===== src/rtl/mul_div_unit.sv =====
// mul_div_unit: multicycle unsigned multiply / divide responder for the SAP-1 bus.
// Shift-add multiply (LSB first) and restoring divide (MSB first), one bit per cycle.
// Results and flags are held until the next accepted start; bus_out drives the held
// result when out_en is asserted.
module mul_div_unit #(
    parameter int WIDTH = 8
) (
    input  logic             clk,
    input  logic             rst,
    input  logic [WIDTH-1:0] a_in,
    input  logic [WIDTH-1:0] b_in,
    input  logic             mul_start,
    input  logic             div_start,
    input  logic             out_en,
    output logic [WIDTH-1:0] bus_out,
    output logic [WIDTH-1:0] result,
    output logic [WIDTH-1:0] remainder,
    output logic             busy,
    output logic             done,
    output logic             overflow,
    output logic             div_by_zero
);

    localparam int CW = $clog2(WIDTH + 1);

    typedef enum logic [1:0] {IDLE, MUL, DIV, DONE} state_t;

    state_t               state, state_nxt;
    logic [CW-1:0]        cnt;
    // MUL: {partial product high, remaining multiplier bits}
    // DIV: {partial remainder, dividend bits shifting out / quotient bits shifting in}
    logic [2*WIDTH-1:0]   acc, acc_nxt;
    logic [WIDTH-1:0]     opnd;       // multiplicand or divisor
    logic [WIDTH:0]       mul_sum;
    logic [WIDTH:0]       div_shift;
    logic [WIDTH:0]       div_diff;
    logic                 div_ge;
    logic                 accept;
    logic                 last_iter;

    assign accept    = ((state == IDLE) || (state == DONE)) && (mul_start || div_start);
    assign last_iter = (cnt == CW'(WIDTH - 1));
    assign bus_out   = out_en ? result : '0;

    // One iteration step of either algorithm
    always_comb begin
        mul_sum   = {1'b0, acc[2*WIDTH-1:WIDTH]} +
                    (acc[0] ? {1'b0, opnd} : {(WIDTH+1){1'b0}});
        div_shift = {acc[2*WIDTH-1:WIDTH], acc[WIDTH-1]};
        div_diff  = div_shift - {1'b0, opnd};
        // The partial remainder is always below the divisor, so bit WIDTH of the
        // difference is set exactly when the trial subtraction borrows.
        div_ge    = ~div_diff[WIDTH];
        acc_nxt   = acc;
        case (state)
            MUL:     acc_nxt = {mul_sum, acc[WIDTH-1:1]};
            DIV:     acc_nxt = {(div_ge ? div_diff[WIDTH-1:0] : div_shift[WIDTH-1:0]),
                                acc[WIDTH-2:0], div_ge};
            default: acc_nxt = acc;
        endcase
    end

    // State register
    always_ff @(posedge clk or posedge rst) begin
        if (rst) state <= IDLE;
        else     state <= state_nxt;
    end

    // Next-state logic; multiply wins when both starts are high
    always_comb begin
        state_nxt = state;
        case (state)
            IDLE, DONE: begin
                if (mul_start)      state_nxt = MUL;
                else if (div_start) state_nxt = (b_in == '0) ? DONE : DIV;
                else                state_nxt = IDLE;
            end
            MUL, DIV:   state_nxt = last_iter ? DONE : state;
            default:    state_nxt = IDLE;
        endcase
    end

    // State-decoded outputs
    always_comb begin
        busy = (state == MUL) || (state == DIV);
        done = (state == DONE);
    end

    // Operand capture, iteration and result/flag update
    always_ff @(posedge clk or posedge rst) begin
        if (rst) begin
            cnt         <= '0;
            acc         <= '0;
            opnd        <= '0;
            result      <= '0;
            remainder   <= '0;
            overflow    <= 1'b0;
            div_by_zero <= 1'b0;
        end else if (accept) begin
            cnt         <= '0;
            overflow    <= 1'b0;
            div_by_zero <= 1'b0;
            if (mul_start) begin
                acc  <= {{WIDTH{1'b0}}, b_in};
                opnd <= a_in;
            end else begin
                acc  <= {{WIDTH{1'b0}}, a_in};
                opnd <= b_in;
                if (b_in == '0) begin
                    result      <= '1;
                    remainder   <= a_in;
                    div_by_zero <= 1'b1;
                end
            end
        end else if (busy) begin
            acc <= acc_nxt;
            if (!last_iter) cnt <= cnt + 1'b1;
            if (last_iter) begin
                result <= acc_nxt[WIDTH-1:0];
                if (state == MUL) begin
                    remainder <= '0;
                    overflow  <= |acc_nxt[2*WIDTH-1:WIDTH];
                end else begin
                    remainder <= acc_nxt[2*WIDTH-1:WIDTH];
                end
            end
        end
    end

endmodule

===== config.mk =====
export PLATFORM = ihp-sg13g2
export DESIGN_NAME = mul_div_unit
export DESIGN_NICKNAME = d
export VERILOG_FILES = /design/src/rtl/mul_div_unit.sv
export SDC_FILE = /design/constraint.sdc
export NUM_CORES = 1
export LEC_CHECK = 0
export BUFFER_PORTS_ARGS = -buffer_cell sg13g2_buf_4
export CORE_ASPECT_RATIO = 1.25
export CORE_MARGIN = 20
export CORE_UTILIZATION = 42
export DETAILED_ROUTE_END_ITERATION = 10
export GPL_ROUTABILITY_DRIVEN = 0
export GPL_TIMING_DRIVEN = 0
export PLACE_DENSITY_LB_ADDON = 0.3
export SLEW_MARGIN = 25
export SYNTH_ARGS = -nofsm -noshare
export SYNTH_HDL_FRONTEND = slang
export SYNTH_SLANG_ARGS = --single-unit

===== constraint.sdc =====
create_clock -name clk -period 2 [get_ports clk]
set_clock_uncertainty 0.05 [all_clocks]
set_input_delay 0.1 -clock clk [delete_from_list [all_inputs] [get_ports clk]]
set_output_delay 0.1 -clock clk [all_outputs]
set_load 0.005 [all_outputs]

Word level (Yosys, flattened, before mapping)
Index checks and enable logic that the tools add are counted.
{"block": "op_classes", "mux": 33, "addsub": 3, "bitwise_logic": 1, "eq_ne": 8, "reduce_logical": 15}
{"operator": "two-way mux 8 bit", "count": 16}
{"operator": "two-way mux 16 bit", "count": 2}
{"operator": "case mux 16 bit (2 select lines)", "count": 1}
{"operator": "two-way mux 4 bit", "count": 3}
{"operator": "adder 8 x 8 -> 9 bit", "count": 1}
{"operator": "subtractor 9 x 8 -> 9 bit", "count": 1}
{"operator": "zero test 8 bit", "count": 1}
{"operator": "OR reduction 8 bit", "count": 1}
{"operator": "two-way mux 1 bit", "count": 7}
{"operator": "two-way mux 2 bit", "count": 3}
{"operator": "inequality test 2 bit, second input constant", "count": 3}
{"operator": "nonzero test 2 bit", "count": 3}
{"operator": "adder 4 x 1 -> 4 bit, second input constant", "count": 1}
{"operator": "equality test 2 bit, second input constant", "count": 2}
{"operator": "equality test 4 x 3 -> 1 bit, second input constant", "count": 1}
{"operator": "case mux 2 bit (2 select lines)", "count": 1}
{"operator": "AND reduction 4 bit", "count": 1}
{"operator": "OR reduction 2 bit", "count": 2}
{"operator": "logical OR 1 bit", "count": 3}
{"operator": "AND reduction 3 bit", "count": 1}
{"operator": "equality test 2 x 1 -> 1 bit, second input constant", "count": 1}
{"operator": "zero test 2 bit", "count": 1}
{"operator": "inequality test 2 x 1 -> 1 bit, second input constant", "count": 1}
{"operator": "AND reduction 2 bit", "count": 1}
{"operator": "other kinds (2)", "count": 2}
{"block": "word_totals", "output_inout_bits": 28, "register_bits": 48, "in_bits": 21, "wordCells": 68}

Logic depth before layout (Yosys ltp)
Gate-level depths: netlist (run 1).
{"block": "logic_depth", "word_depth": 8, "ltp_mapped": 12, "mapped_depth_nobuf": 10}

Worst setup path after synthesis (run 1)
Ideal clock, no wire load.
{"block": "synth_timing", "kind": "reg-to-reg", "start": "reg acc[7]", "end": "reg remainder[5]", "path_buffers": 2, "slack_ns": 0.226, "stages_incl_launch_ff": 13, "setup_ns": 0.127, "t_required_ns": 1.823, "arrival_time_ns": 1.597, "synth_period_minus_slack_ns": 1.774, "path_cell_list": "dfrbpq_1 buf_16 nand2b_2 a221oi_1 or4_1 a21oi_1 a21oi_2 nor3_2 buf_8 nor2_2 or4_1 nand2b_1 a22oi_1"}
{"block": "synth_between", "elab_chain_cells": 7}
{"item": "start, declared", "line_no": "32", "rtl": "logic [2*WIDTH-1:0] acc, acc_nxt;"}
{"item": "start signal, assigned", "line_no": "104", "rtl": "acc <= {{WIDTH{1'b0}}, b_in};"}
{"item": "start signal, assigned", "line_no": "107", "rtl": "acc <= {{WIDTH{1'b0}}, a_in};"}
{"item": "start signal, assigned", "line_no": "116", "rtl": "acc <= acc_nxt;"}
{"item": "subtractor 9 x 8 -> 9 bit", "line_no": "50", "rtl": "div_diff = div_shift - {1'b0, opnd};"}
{"item": "two-way mux 8 bit", "line_no": "57", "rtl": "DIV: acc_nxt = {(div_ge ? div_diff[WIDTH-1:0] : div_shift[WIDTH-1:0]),"}
{"item": "case mux 16 bit (2 select lines)", "line_no": "55", "rtl": "case (state)"}
{"item": "two-way mux 8 bit", "line_no": "120", "rtl": "if (state == MUL) begin"}
{"item": "two-way mux 8 bit", "line_no": "118", "rtl": "if (last_iter) begin"}
{"item": "two-way mux 8 bit", "line_no": "115", "rtl": "end else if (busy) begin"}
{"item": "two-way mux 8 bit", "line_no": "99", "rtl": "end else if (accept) begin"}
{"item": "end signal, assigned", "line_no": "111", "rtl": "remainder <= a_in;"}
{"item": "end signal, assigned", "line_no": "124", "rtl": "remainder <= acc_nxt[2*WIDTH-1:WIDTH];"}
{"item": "end, declared", "line_no": "17", "rtl": "output logic [WIDTH-1:0] remainder,"}
Every way passes these cells. The select of a mux whose other input is x is not followed.
A chain may end at the register's enable or synchronous reset.

Worst setup path after layout (run 1)
{"block": "layout_timing", "start": "reg acc[8]", "end": "reg remainder[4]"}
{"block": "layout_between", "elab_chain_cells": 7, "elab_cells_between_ends": 8, "classes_between": "add/sub: 2; mux: 6"}
{"item": "subtractor 9 x 8 -> 9 bit", "line_no": "50"}
{"item": "two-way mux 8 bit", "line_no": "57"}
{"item": "case mux 16 bit (2 select lines) (*)", "line_no": "55"}
{"item": "two-way mux 8 bit (*)", "line_no": "120"}
{"item": "two-way mux 8 bit (*)", "line_no": "118"}
{"item": "two-way mux 8 bit (*)", "line_no": "115"}
{"item": "two-way mux 8 bit (*)", "line_no": "99"}
Mark *: on every way between the ends. The rest lies on a longest branch, timed or not. The select of a mux whose other input is x is not followed.

==> results of run 1 <==
## how the worst min path moves through the flow
| stage | from | to | slack [ns] | cells past startpoint |
|---|---|---|---|---|
| floorplan | a_in[5] | remainder[5]$_DFFE_PP0P_ | 0.19 | 2 |
| global placement | cnt[3]$_DFFE_PP0P_ | cnt[2]$_DFFE_PP0P_ | 0.23 | 1 |
| detailed placement | remainder[0]$_DFFE_PP0P_ | remainder[0]$_DFFE_PP0P_ | 0.24 | 2 |
| CTS | a_in[1] | opnd[1]$_DFFE_PP0P_ | 0.09 | 3 |
| global route | a_in[1] | opnd[1]$_DFFE_PP0P_ | 0.1 | 3 |
| finish | a_in[1] | opnd[1]$_DFFE_PP0P_ | 0.1 | 3 |
## what timing repair did
item / CTS / global route
setup buffers: 32 / 15
endpoints found under the setup margin: 31 / 27
pin swaps: 17 / 20
hold buffers: 0 / 0
resized for setup: 31 / 26
## synthesized netlist by cell type, drive strengths merged (9+ instances only)
cell type / number / area share [%]
a21oi: 59 / 7.5
nand3: 21 / 2.6
nand2b: 23 / 3.0
a21o: 13 / 2.3
inv: 42 / 3.2
nor3: 14 / 1.9
nor2b: 27 / 3.4
buf: 48 / 7.0
dfrbpq: 48 / 33
nand2: 52 / 5.2
xnor2: 15 / 3.0
a221oi: 15 / 3.0
a22oi: 28 / 4.2
mux2: 9 / 2.3
nor2: 37 / 3.9
and2: 16 / 2.0
o21ai: 45 / 5.6
## cells by family after synthesis
group / synth area share [%]
multiplexers: 2.28
buffers and inverters: 10.2
flip-flops: 32.5
AO/OA/AOI/OAI: 22.6
XOR/XNOR: 3.61
AND/OR/NAND/NOR: 28.8
## flip-flops by register name, summed over array words and instances (netlist names)
register and cells:
opnd 8, overflow 1, cnt 4, result 8, state 2, remainder 8
div_by_zero 1, acc 16
## critical path: stages, from the launching register on
cell and delay (ns):
dfrbpq_2 0.21, buf_16 0.08, nand2b_2 0.09, a221oi_1 0.10
or4_1 0.26, buf_2 0.10, a21oi_2 0.09, a21oi_2 0.05
nor3_2 0.17, buf_2 0.14, buf_2 0.08, mux2_2 0.17
a22oi_1 0.15, nand2b_1 0.12, a22oi_1 0.05
## power by group through the flow
stage | combinational [mW] | clock [mW] | sequential, mW
5_1_grt | 4.52 | 0.608 | 2.02
6_report | 4.15 | 0.573 | 1.99
3_3_place_gp | 3.25 | 0 | 1.98
3_5_place_dp | 3.44 | 0 | 1.98
4_1_cts | 3.72 | 0.578 | 1.99
2_1_floorplan | 2.37 | 0 | 1.94
## final cells by class
cell class	count	area, sq um	share of cell area, %
timing repair buffer	133	1470	16.4
buffer	45	432	4.83
sequential	48	2360	26.4
clock buffer	9	212	2.38
inverter	42	236	2.64
multi-input combinational	416	4230	47.3
## per-layer routing
metal   part of all wire, %  global-route usage [%]  vias up
Metal1                    -                       -     2226
Metal2                   51                    25.2     2215
Metal3                   39                    12.6      297
Metal4                   10                   0.975        2
Metal5                 0.11                       0        -
==> results.md, run 1 <==
Run status
* run status: finished, violations left
* violations in the final reports: setup timing

CTS
* clock-pin slew of the registers on the worst-case setup and hold paths: 0.03 ns
* clock latency of the later-clocked register in the worst-skew pair: 0.18 ns
* maximum buffer depth of the clock tree: 2
* Root Buffer: buf_8
* CTS buffer count: 9
* level count of the clock H-tree: 3
* CTS tree: done
* clk sink count: 48

Yosys
* Synthesis Warnings: 1
* sequential element share of the synthesized area: 32.5%
* combined area of all synthesized cells: 7240 sq um
* commonest register cell after synthesis: dfrbpq_1
* Cells after Synth: 554
* post-synthesis sequential element count: 48
* per-instance average area after synthesis: 13.1 sq um
* Net Count, Synth: 575
* Distinct cells, synth: 39

Cells and area
* nets: 716
* commonest non-fill, non-tap cells in the layout: buf_1, buf_4, nand2_1, a21oi_1, o21ai_1
* number of fillers in the final layout: 1006
* area grow syn2layout: 23.5%
* fraction of layout cells with a size suffix above 1: 18.0%
* post-route core utilization: 53.1%
* number of standard cells in the final layout excluding fillers: 693
* commonest non-fill, non-tap cell in the layout: buf_1
* number of inserted diodes: 0
* area of all placed cells without fillers: 8930 sq um

Global route
* total global routing overflow: 0
* initial antenna violation count: 0
* total routing usage reported by global routing: 9.28%
* global-route wire length before repair: 30.4 mm
* vias in the first global route: 4468
* pin count of the biggest net entering global routing: 9

Floorplanning
* I/O pin cnt: 49
* number of standard-cell rows in the floorplan: 38
* number of well-tap cells placed: 0
* effective utilization at floorplan: 43.0%
* die outline width: 157 um
* total die area: 29400 sq um
* Die Span Y: 187 um
* Floorplan Core Area: 16800 sq um

Power
* internal power: 4.06 mW
* Leak: 543 nW
* sequential cell fraction of total power: 29.7%
* combinational cell fraction of total power: 61.8%
* net switching power figure: 2.66 mW
* share of total power consumed by net switching: 39.6%
* power consumption: 6.72 mW
* clock power share: 8.5%
* largest voltage drop on the vdd net: 6.98 mV
* power per cell area: 752 nW/um^2

Timing
* Slew Limit Fails: 0
* setup violation total in the final timing report: 7
* highest attainable clock frequency: 486 MHz
* max-fanout violation count: 0
* minimum setup slack in the final design: -0.0582 ns
* shortest period the worst path allows: 2.06 ns
* Worst Hold Margin: 0.0961 ns
* RSZ-0062 raised after global routing: yes
* worst relative slew slack: 82.8%
* setup TNS: -0.162 ns
* actual slew at the worst max-slew pin: 0.432 ns
* number of failing hold endpoints at the final stage: 0
* part of the cycle the worst path needs: 103%

Critical path
* start-to-end type of the worst setup path: flip-flop to flip-flop
* setup slack of the worst register-to-register path: -0.06 ns
* Arr. time, crit path: 2.06 ns
* r2r worst-path depth: 14
* Worst Setup EP: remainder[4]$_DFFE_PP0P_
* reg-to-reg endpoint: remainder[4]$_DFFE_PP0P_
* critical path fanouts, max: 4
* critical path required time: 2.00 ns
* kind of end point of the critical path: flip-flop
* launching instance or port of the critical path: acc[8]$_DFFE_PP0P_
* launch point of the worst reg-to-reg path: acc[8]$_DFFE_PP0P_
* startpoint class of the critical path: flip-flop

Placed design
* area post-placement: 8220 sq um
* DP Worst Slack: -0.445 ns
* DPL Wire Length: 15.1 mm
* count of port buffers added during placement: 45
* placed cell count: 644

Detailed routing
* Detail Route Metal3 WL: 7.67 mm
* number of optimization iterations in the first detailed-route pass: 5
* WL final: 19.9 mm
* per-cell routed wire length: 28.7 um
* sum of routed wire segments on Metal2: 10.1 mm
* DRT iter0 DRCs: 339
* antenna-violating nets left: 0
* via/cell ratio: 6.84
* routed wl Metal4: 2.02 mm
* via total after detailed routing: 4740
* remaining design rule violation count: 0

Flow run
* maximum capacitance violations: 0

Hold path
* Tightest Hold Check Type: primary input to flip-flop

Note: power is estimated with default switching activity, not from simulation.
==> run 2, diff against run 1 <==
--- a/config.mk
+++ b/config.mk
@@ -9,6 +9,7 @@
 export CORE_ASPECT_RATIO = 1.25
 export CORE_MARGIN = 20
 export CORE_UTILIZATION = 42
+export CTS_CLUSTER_DIAMETER = 100
 export DETAILED_ROUTE_END_ITERATION = 10
 export GPL_ROUTABILITY_DRIVEN = 0
 export GPL_TIMING_DRIVEN = 0
==> constraint.sdc (replaced) <==
create_clock -name clk -period 2.3 [get_ports clk]
set_clock_uncertainty 0.05 [all_clocks]
set_input_delay 0.115 -clock clk [delete_from_list [all_inputs] [get_ports clk]]
set_output_delay 0.115 -clock clk [all_outputs]
set_load 0.005 [all_outputs]
==> results.md, run 2 (synthesized netlist as in run 1, its figures left out) <==
Critical path
* r2r worst-path depth: 15, was 14
* critical path required time: 2.30 ns, was 2.00 ns
* launch point of the worst reg-to-reg path: acc[9]$_DFFE_PP0P_, was acc[8]$_DFFE_PP0P_
* worst stage delay on the critical path: 0.26 ns, about the same
* critical path fanouts, max: 8, was 4
* kind of end point of the critical path: flip-flop, unchanged
* cell-by-cell listing of the critical path: buf_4 > buf_4 > nand2b_1 > a21oi_1 > or4_1 > buf_1 > a21oi_2 > a21oi_2 > nor3_2 > buf_8 > buf_4 > or4_1 > nand4_1 > nor4_2 > a21oi_1, was buf_16 > nand2b_2 > a221oi_1 > or4_1 > buf_2 > a21oi_2 > a21oi_2 > nor3_2 > buf_2 > buf_2 > mux2_2 > a22oi_1 > nand2b_1 > a22oi_1
* start-to-end type of the worst setup path: flip-flop to flip-flop, unchanged
* setup slack of the worst register-to-register path: 0.12 ns, was -0.06 ns
* cell repeated most along the worst path: buf_4, was buf_2
* Arr. time, crit path: 2.18 ns, was 2.06 ns
* Crit-path slowest cell: or4_1, unchanged
* reg-to-reg endpoint: overflow$_DFFE_PP0P_, was remainder[4]$_DFFE_PP0P_
* startpoint class of the critical path: flip-flop, unchanged

Timing
* setup TNS: 0 ns, was -0.162 ns
* RSZ-0062 raised after global routing: yes, unchanged
* worst relative slew slack: 82.8%, about the same
* part of the cycle the worst path needs: 94.7%, was 103%
* setup violation total in the final timing report: 0, was 7
* actual slew at the worst max-slew pin: 0.433 ns, was 0.432 ns
* highest attainable clock frequency: 459 MHz, was 486 MHz
* Slew Limit Fails: 0, unchanged
* max-fanout violation count: 0, unchanged
* number of failing hold endpoints at the final stage: 0, unchanged
* shortest period the worst path allows: 2.18 ns, was 2.06 ns

Global route
* total global routing overflow: 0, unchanged
* vias in the first global route: 4315, was 4468
* initial antenna violation count: 0, unchanged
* total routing usage reported by global routing: 8.99%, was 9.28%
* global-route wire length before repair: 29.4 mm, was 30.4 mm
* pin count of the biggest net entering global routing: 9, unchanged

CTS
* clock-pin slew of the registers on the worst-case setup and hold paths: 0.03 ns, about the same
* maximum buffer depth of the clock tree: 2, unchanged
* clock latency of the later-clocked register in the worst-skew pair: 0.18 ns, about the same
* CTS tree: done, unchanged
* number of hold buffers added after CTS: 0, unchanged
* clk sink count: 48, unchanged
* CTS buffer count: 9, unchanged
* level count of the clock H-tree: 3, unchanged
* Root Buffer: buf_8, unchanged

Detailed routing
* number of optimization iterations in the first detailed-route pass: 4, was 5
* via total after detailed routing: 4530, was 4740
* per-cell routed wire length: 28.7 um, about the same
* DRT iter0 DRCs: 341, was 339
* antenna-violating nets left: 0, unchanged
* WL final: 18.9 mm, was 19.9 mm
* remaining design rule violation count: 0, unchanged
* via/cell ratio: 6.88, was 6.84

Cells and area
* number of inserted diodes: 0, unchanged
* commonest non-fill, non-tap cell in the layout: buf_1, unchanged
* nets: 681, was 716
* commonest non-fill, non-tap cells in the layout: buf_1, buf_4, a21oi_1, nand2_1, dfrbpq_1, was buf_1, buf_4, nand2_1, a21oi_1, o21ai_1
* post-route core utilization: 50.7%, was 53.1%
* Biggest register: acc, unchanged
* fraction of layout cells with a size suffix above 1: 14.7%, was 18.0%
* number of standard cells in the final layout excluding fillers: 658, was 693
* area of all placed cells without fillers: 8530 sq um, was 8930 sq um
* number of fillers in the final layout: 1018, was 1006
* area grow syn2layout: 17.8%, was 23.5%
* number of flip-flops under the largest register name: 16, unchanged

Floorplanning
* Die Span Y: 187 um, unchanged
* Floorplan Core Area: 16800 sq um, unchanged
* number of well-tap cells placed: 0, unchanged
* number of standard-cell rows in the floorplan: 38, unchanged
* effective utilization at floorplan: 43.0%, unchanged
* total die area: 29400 sq um, unchanged
* die outline width: 157 um, unchanged
* I/O pin cnt: 49, unchanged

Hold path
* worst hold start: a_in[4], was a_in[1]
* destination of the worst hold path: remainder[4]$_DFFE_PP0P_, was opnd[1]$_DFFE_PP0P_
* Worst Hold Depth: 3, unchanged
* Tightest Hold Check Type: primary input to flip-flop, unchanged

Placed design
* count of port buffers added during placement: 45, unchanged
* area post-placement: 8220 sq um, unchanged
* placed cell count: 644, unchanged
* DPL Wire Length: 15.1 mm, unchanged

Power
* power consumption: 5.37 mW, was 6.72 mW
* largest voltage drop on the vdd net: 5.28 mV, was 6.98 mV
* power per cell area: 630 nW/um^2, was 752 nW/um^2
* Leak: 564 nW, was 543 nW

Flow run
* maximum capacitance violations: 0, unchanged

Run status
* run status: finished clean, was finished, violations left

-- run 2: changes by cell type in the layout (fill, tap and decap cells not counted), moves of 4 or more --
| cell | previous run | this run |
|---|---|---|
| buf_8 | 15 | 11 |
| buf_4 | 55 | 59 |
| buf_2 | 19 | 7 |
| dfrbpq_2 | 4 | 0 |
| buf_1 | 96 | 74 |
| dfrbpq_1 | 44 | 48 |
-- run 2: where the power goes --
part | switching (mW) | internal, mW | total, mW
clock | 0.204 | 0.287 | 0.492
combinational | 1.81 | 1.35 | 3.16
sequential | 0.150 | 1.57 | 1.72
total | 2.17 | 3.21 | 5.37
-- run 2: worst max path at each step --
stage	end	from	cells after the start
floorplan	remainder[5]$_DFFE_PP0P_	acc[7]$_DFFE_PP0P_	12
global placement	overflow$_DFFE_PP0P_	acc[7]$_DFFE_PP0P_	12
detailed placement	overflow$_DFFE_PP0P_	acc[8]$_DFFE_PP0P_	14
CTS	overflow$_DFFE_PP0P_	acc[9]$_DFFE_PP0P_	15
global route	overflow$_DFFE_PP0P_	acc[9]$_DFFE_PP0P_	15
finish	overflow$_DFFE_PP0P_	acc[9]$_DFFE_PP0P_	15
-- run 2: routing by layer --
metal / track usage, % / routed length [um] / vias to the layer above
Metal3: 12.4 / 7520 / 240
Metal5: 0 / 29 / -
Metal4: 0.598 / 1620 / 7
Metal1: - / - / 2155
Metal2: 24.5 / 9720 / 2128
-- run 2: stage by stage --
step	worst slack, ns	hold slack [ns]
floorplan	0.526	0.201
global placement	0.185	0.226
detailed placement	-0.145	0.238
CTS	0.00111	0.107
global route	-0.00280	0.114
finish	0.122	0.114
-- run 2: area by class of cell --
class,instances,area [sq um],area share (%)
Timing Repair Buffer,95,1050,12.3
Sequential cell,48,2350,27.6
Inverter,42,232,2.72
Clock buffer,9,212,2.49
Multi-Input combinational cell,416,4180,49.0
Buffer,48,504,5.92
-- run 2: timing repair --
action	CTS	global route
setup buffers	4	1
gates resized for setup	4	11
setup endpoints to repair	14	14
pin swaps	4	7
-- run 2: critical path, delay by kind of cell, from the launching register on --
kind,cells,cell delay [ns]
and+or+nand+nor,6,0.94
buffers and inverters,5,0.54
AOI/OAI and AO/OA,4,0.32
DFF,1,0.20
==> run 3, diff against run 2 <==
--- a/config.mk
+++ b/config.mk
@@ -13,8 +13,10 @@
 export DETAILED_ROUTE_END_ITERATION = 10
 export GPL_ROUTABILITY_DRIVEN = 0
 export GPL_TIMING_DRIVEN = 0
+export MAX_ROUTING_LAYER = Metal4
 export PLACE_DENSITY_LB_ADDON = 0.3
 export SLEW_MARGIN = 25
 export SYNTH_ARGS = -nofsm -noshare
 export SYNTH_HDL_FRONTEND = slang
 export SYNTH_SLANG_ARGS = --single-unit
+export TNS_END_PERCENT = 30
==> results.md, run 3 (synthesized netlist as in run 1, its figures left out) <==
Run status
* run status: finished clean, unchanged

Power
* power per cell area: 629 nW/um^2, was 630 nW/um^2
* Leak: 565 nW, was 564 nW
* largest voltage drop on the vdd net: 5.31 mV, was 5.28 mV

Critical path
* cell-by-cell listing of the critical path: buf_4 > buf_4 > nand2b_1 > a21oi_1 > or4_1 > a21o_2 > a221oi_1 > nor3_2 > buf_1 > and3_1 > or3_1 > a221oi_1 > a21oi_1, was buf_4 > buf_4 > nand2b_1 > a21oi_1 > or4_1 > buf_1 > a21oi_2 > a21oi_2 > nor3_2 > buf_8 > buf_4 > or4_1 > nand4_1 > nor4_2 > a21oi_1
* startpoint class of the critical path: flip-flop, unchanged
* Crit-path slowest cell: or4_1, unchanged
* r2r worst-path depth: 13, was 15
* launching instance or port of the critical path: acc[9]$_DFFE_PP0P_, unchanged
* setup slack of the worst register-to-register path: 0.12 ns, about the same
* critical path fanouts, max: 8, unchanged
* kind of end point of the critical path: flip-flop, unchanged
* Arr. time, crit path: 2.18 ns, about the same
* start-to-end type of the worst setup path: flip-flop to flip-flop, unchanged
* reg-to-reg endpoint: remainder[3]$_DFFE_PP0P_, was overflow$_DFFE_PP0P_
* launch point of the worst reg-to-reg path: acc[9]$_DFFE_PP0P_, unchanged
* largest delay contributor family on the critical path: simple AND/OR/NAND/NOR gates, unchanged
* critical path required time: 2.30 ns, about the same
* worst stage delay on the critical path: 0.26 ns, about the same
* Buffers & Inverters on Critical Path: 3, was 5

Timing
* RSZ-0062 raised after global routing: yes, unchanged
* max-fanout violation count: 0, unchanged
* shortest period the worst path allows: 2.18 ns, about the same
* setup violation total in the final timing report: 0, unchanged
* actual slew at the worst max-slew pin: 0.430 ns, was 0.433 ns
* highest attainable clock frequency: 459 MHz, about the same
* Slew Limit Fails: 0, unchanged
* part of the cycle the worst path needs: 94.7%, about the same
* worst relative slew slack: 82.9%, was 82.8%
* number of failing hold endpoints at the final stage: 0, unchanged

CTS
* CTS buffer count: 9, unchanged
* clock latency of the later-clocked register in the worst-skew pair: 0.18 ns, about the same
* number of hold buffers added after CTS: 0, unchanged
* CTS tree: done, unchanged
* clk sink count: 48, unchanged
* clock-pin slew of the registers on the worst-case setup and hold paths: 0.03 ns, about the same
* maximum buffer depth of the clock tree: 2, unchanged
* Root Buffer: buf_8, unchanged
* level count of the clock H-tree: 3, unchanged

Detailed routing
* remaining design rule violation count: 0, unchanged
* WL final: 19.0 mm, was 18.9 mm
* number of optimization iterations in the first detailed-route pass: 5, was 4
* sum of routed wire segments on Metal2: 9.60 mm, was 9.72 mm
* antenna-violating nets left: 0, unchanged
* Detail Route Metal3 WL: 7.62 mm, was 7.52 mm
* routed wl Metal4: 1.78 mm, was 1.62 mm
* via total after detailed routing: 4546, was 4530
* via/cell ratio: 6.92, was 6.88
* DRT iter0 DRCs: 310, was 341
* per-cell routed wire length: 28.9 um, was 28.7 um

Cells and area
* number of inserted diodes: 0, unchanged
* number of flip-flops under the largest register name: 16, unchanged
* fraction of layout cells with a size suffix above 1: 14.5%, was 14.7%
* area grow syn2layout: 17.6%, was 17.8%
* nets: 680, was 681
* commonest non-fill, non-tap cell in the layout: buf_1, unchanged
* number of standard cells in the final layout excluding fillers: 657, was 658
* Biggest register: acc, unchanged
* number of fillers in the final layout: 1020, was 1018
* footprint of the flip-flops and latches: 2350 sq um, unchanged
* area occupied by multi-input gates: 4170 sq um, was 4180 sq um
* commonest non-fill, non-tap cells in the layout: buf_1, buf_4, a21oi_1, nand2_1, dfrbpq_1, unchanged
* post-route core utilization: 50.6%, was 50.7%

Hold path
* worst hold start: a_in[4], unchanged
* Worst Hold Depth: 3, unchanged
* Tightest Hold Check Type: primary input to flip-flop, unchanged
* destination of the worst hold path: remainder[4]$_DFFE_PP0P_, unchanged

Floorplanning
* I/O pin cnt: 49, unchanged
* die outline width: 157 um, unchanged
* number of well-tap cells placed: 0, unchanged
* number of standard-cell rows in the floorplan: 38, unchanged
* total die area: 29400 sq um, unchanged
* Die Span Y: 187 um, unchanged
* Floorplan Core Area: 16800 sq um, unchanged
* effective utilization at floorplan: 43.0%, unchanged

Placed design
* DPL Wire Length: 15.1 mm, unchanged
* count of port buffers added during placement: 45, unchanged
* placed cell count: 644, unchanged

Global route
* initial antenna violation count: 0, unchanged
* vias in the first global route: 4335, was 4315
* total global routing overflow: 0, unchanged
* global-route wire length before repair: 29.5 mm, was 29.4 mm
* pin count of the biggest net entering global routing: 9, unchanged
* total routing usage reported by global routing: 12.5%, was 8.99%

Flow run
* maximum capacitance violations: 0, unchanged

run 3: worst min-delay path, cell delays in order:
cell and delay [ns]:
buf_4 0.07, a21oi_1 0.07, a22oi_1 0.05
run 3: worst max path at each step:
| stage | cells past startpoint | slack [ns] | end |
|---|---|---|---|
| after global routing | 14 | -0.01 | overflow$_DFFE_PP0P_ |
| after detailed placement | 14 | -0.15 | overflow$_DFFE_PP0P_ |
| after global placement | 12 | 0.18 | overflow$_DFFE_PP0P_ |
| after CTS | 15 | 0.001 | overflow$_DFFE_PP0P_ |
| after floorplan | 12 | 0.53 | remainder[5]$_DFFE_PP0P_ |
| final | 13 | 0.12 | remainder[3]$_DFFE_PP0P_ |
run 3: layout make-up:
cell class / count / share of cell area (%)
clock buffer: 9 / 2.49
inverter: 42 / 2.73
timing repair buffer: 94 / 12.2
multi-input combinational: 416 / 49.1
sequential: 48 / 27.6
buffer: 48 / 5.93
run 3: power breakdown:
part / internal [mW] / switching, mW
clock network: 0.288 / 0.211
logic: 1.34 / 1.80
registers: 1.57 / 0.150
run 3: metal layers:
layer   global-route usage, %  up-vias  part of all wire (%)
Metal5                      -        -                     0
Metal4                  0.975        0                   9.4
Metal3                   12.4      258                    40
Metal2                   24.0     2132                    51
Metal1                      -     2156                     -
run 3: repair_timing:
| action | in CTS | in global routing |
|---|---|---|
| setup endpoints to repair | 14 | 14 |
| endpoints found under the hold margin | 0 | 0 |
| pin swaps | 4 | 6 |
| setup buffers | 4 | 0 |
| gates resized for setup | 4 | 9 |
run 3: metrics by stage:
stage	TNS [ns]	power [mW]	hold slack, ns	setup WS, ns	instance area (sq um)
floorplan	0	3.75	0.201	0.526	7240
global placement	0	4.55	0.226	0.185	7890
detailed placement	-1.48	4.72	0.238	-0.145	8220
CTS	0	5.27	0.107	0.00111	8470
global route	-0.0192	5.70	0.116	-0.0103	8510
finish	0	5.36	0.114	0.122	8510
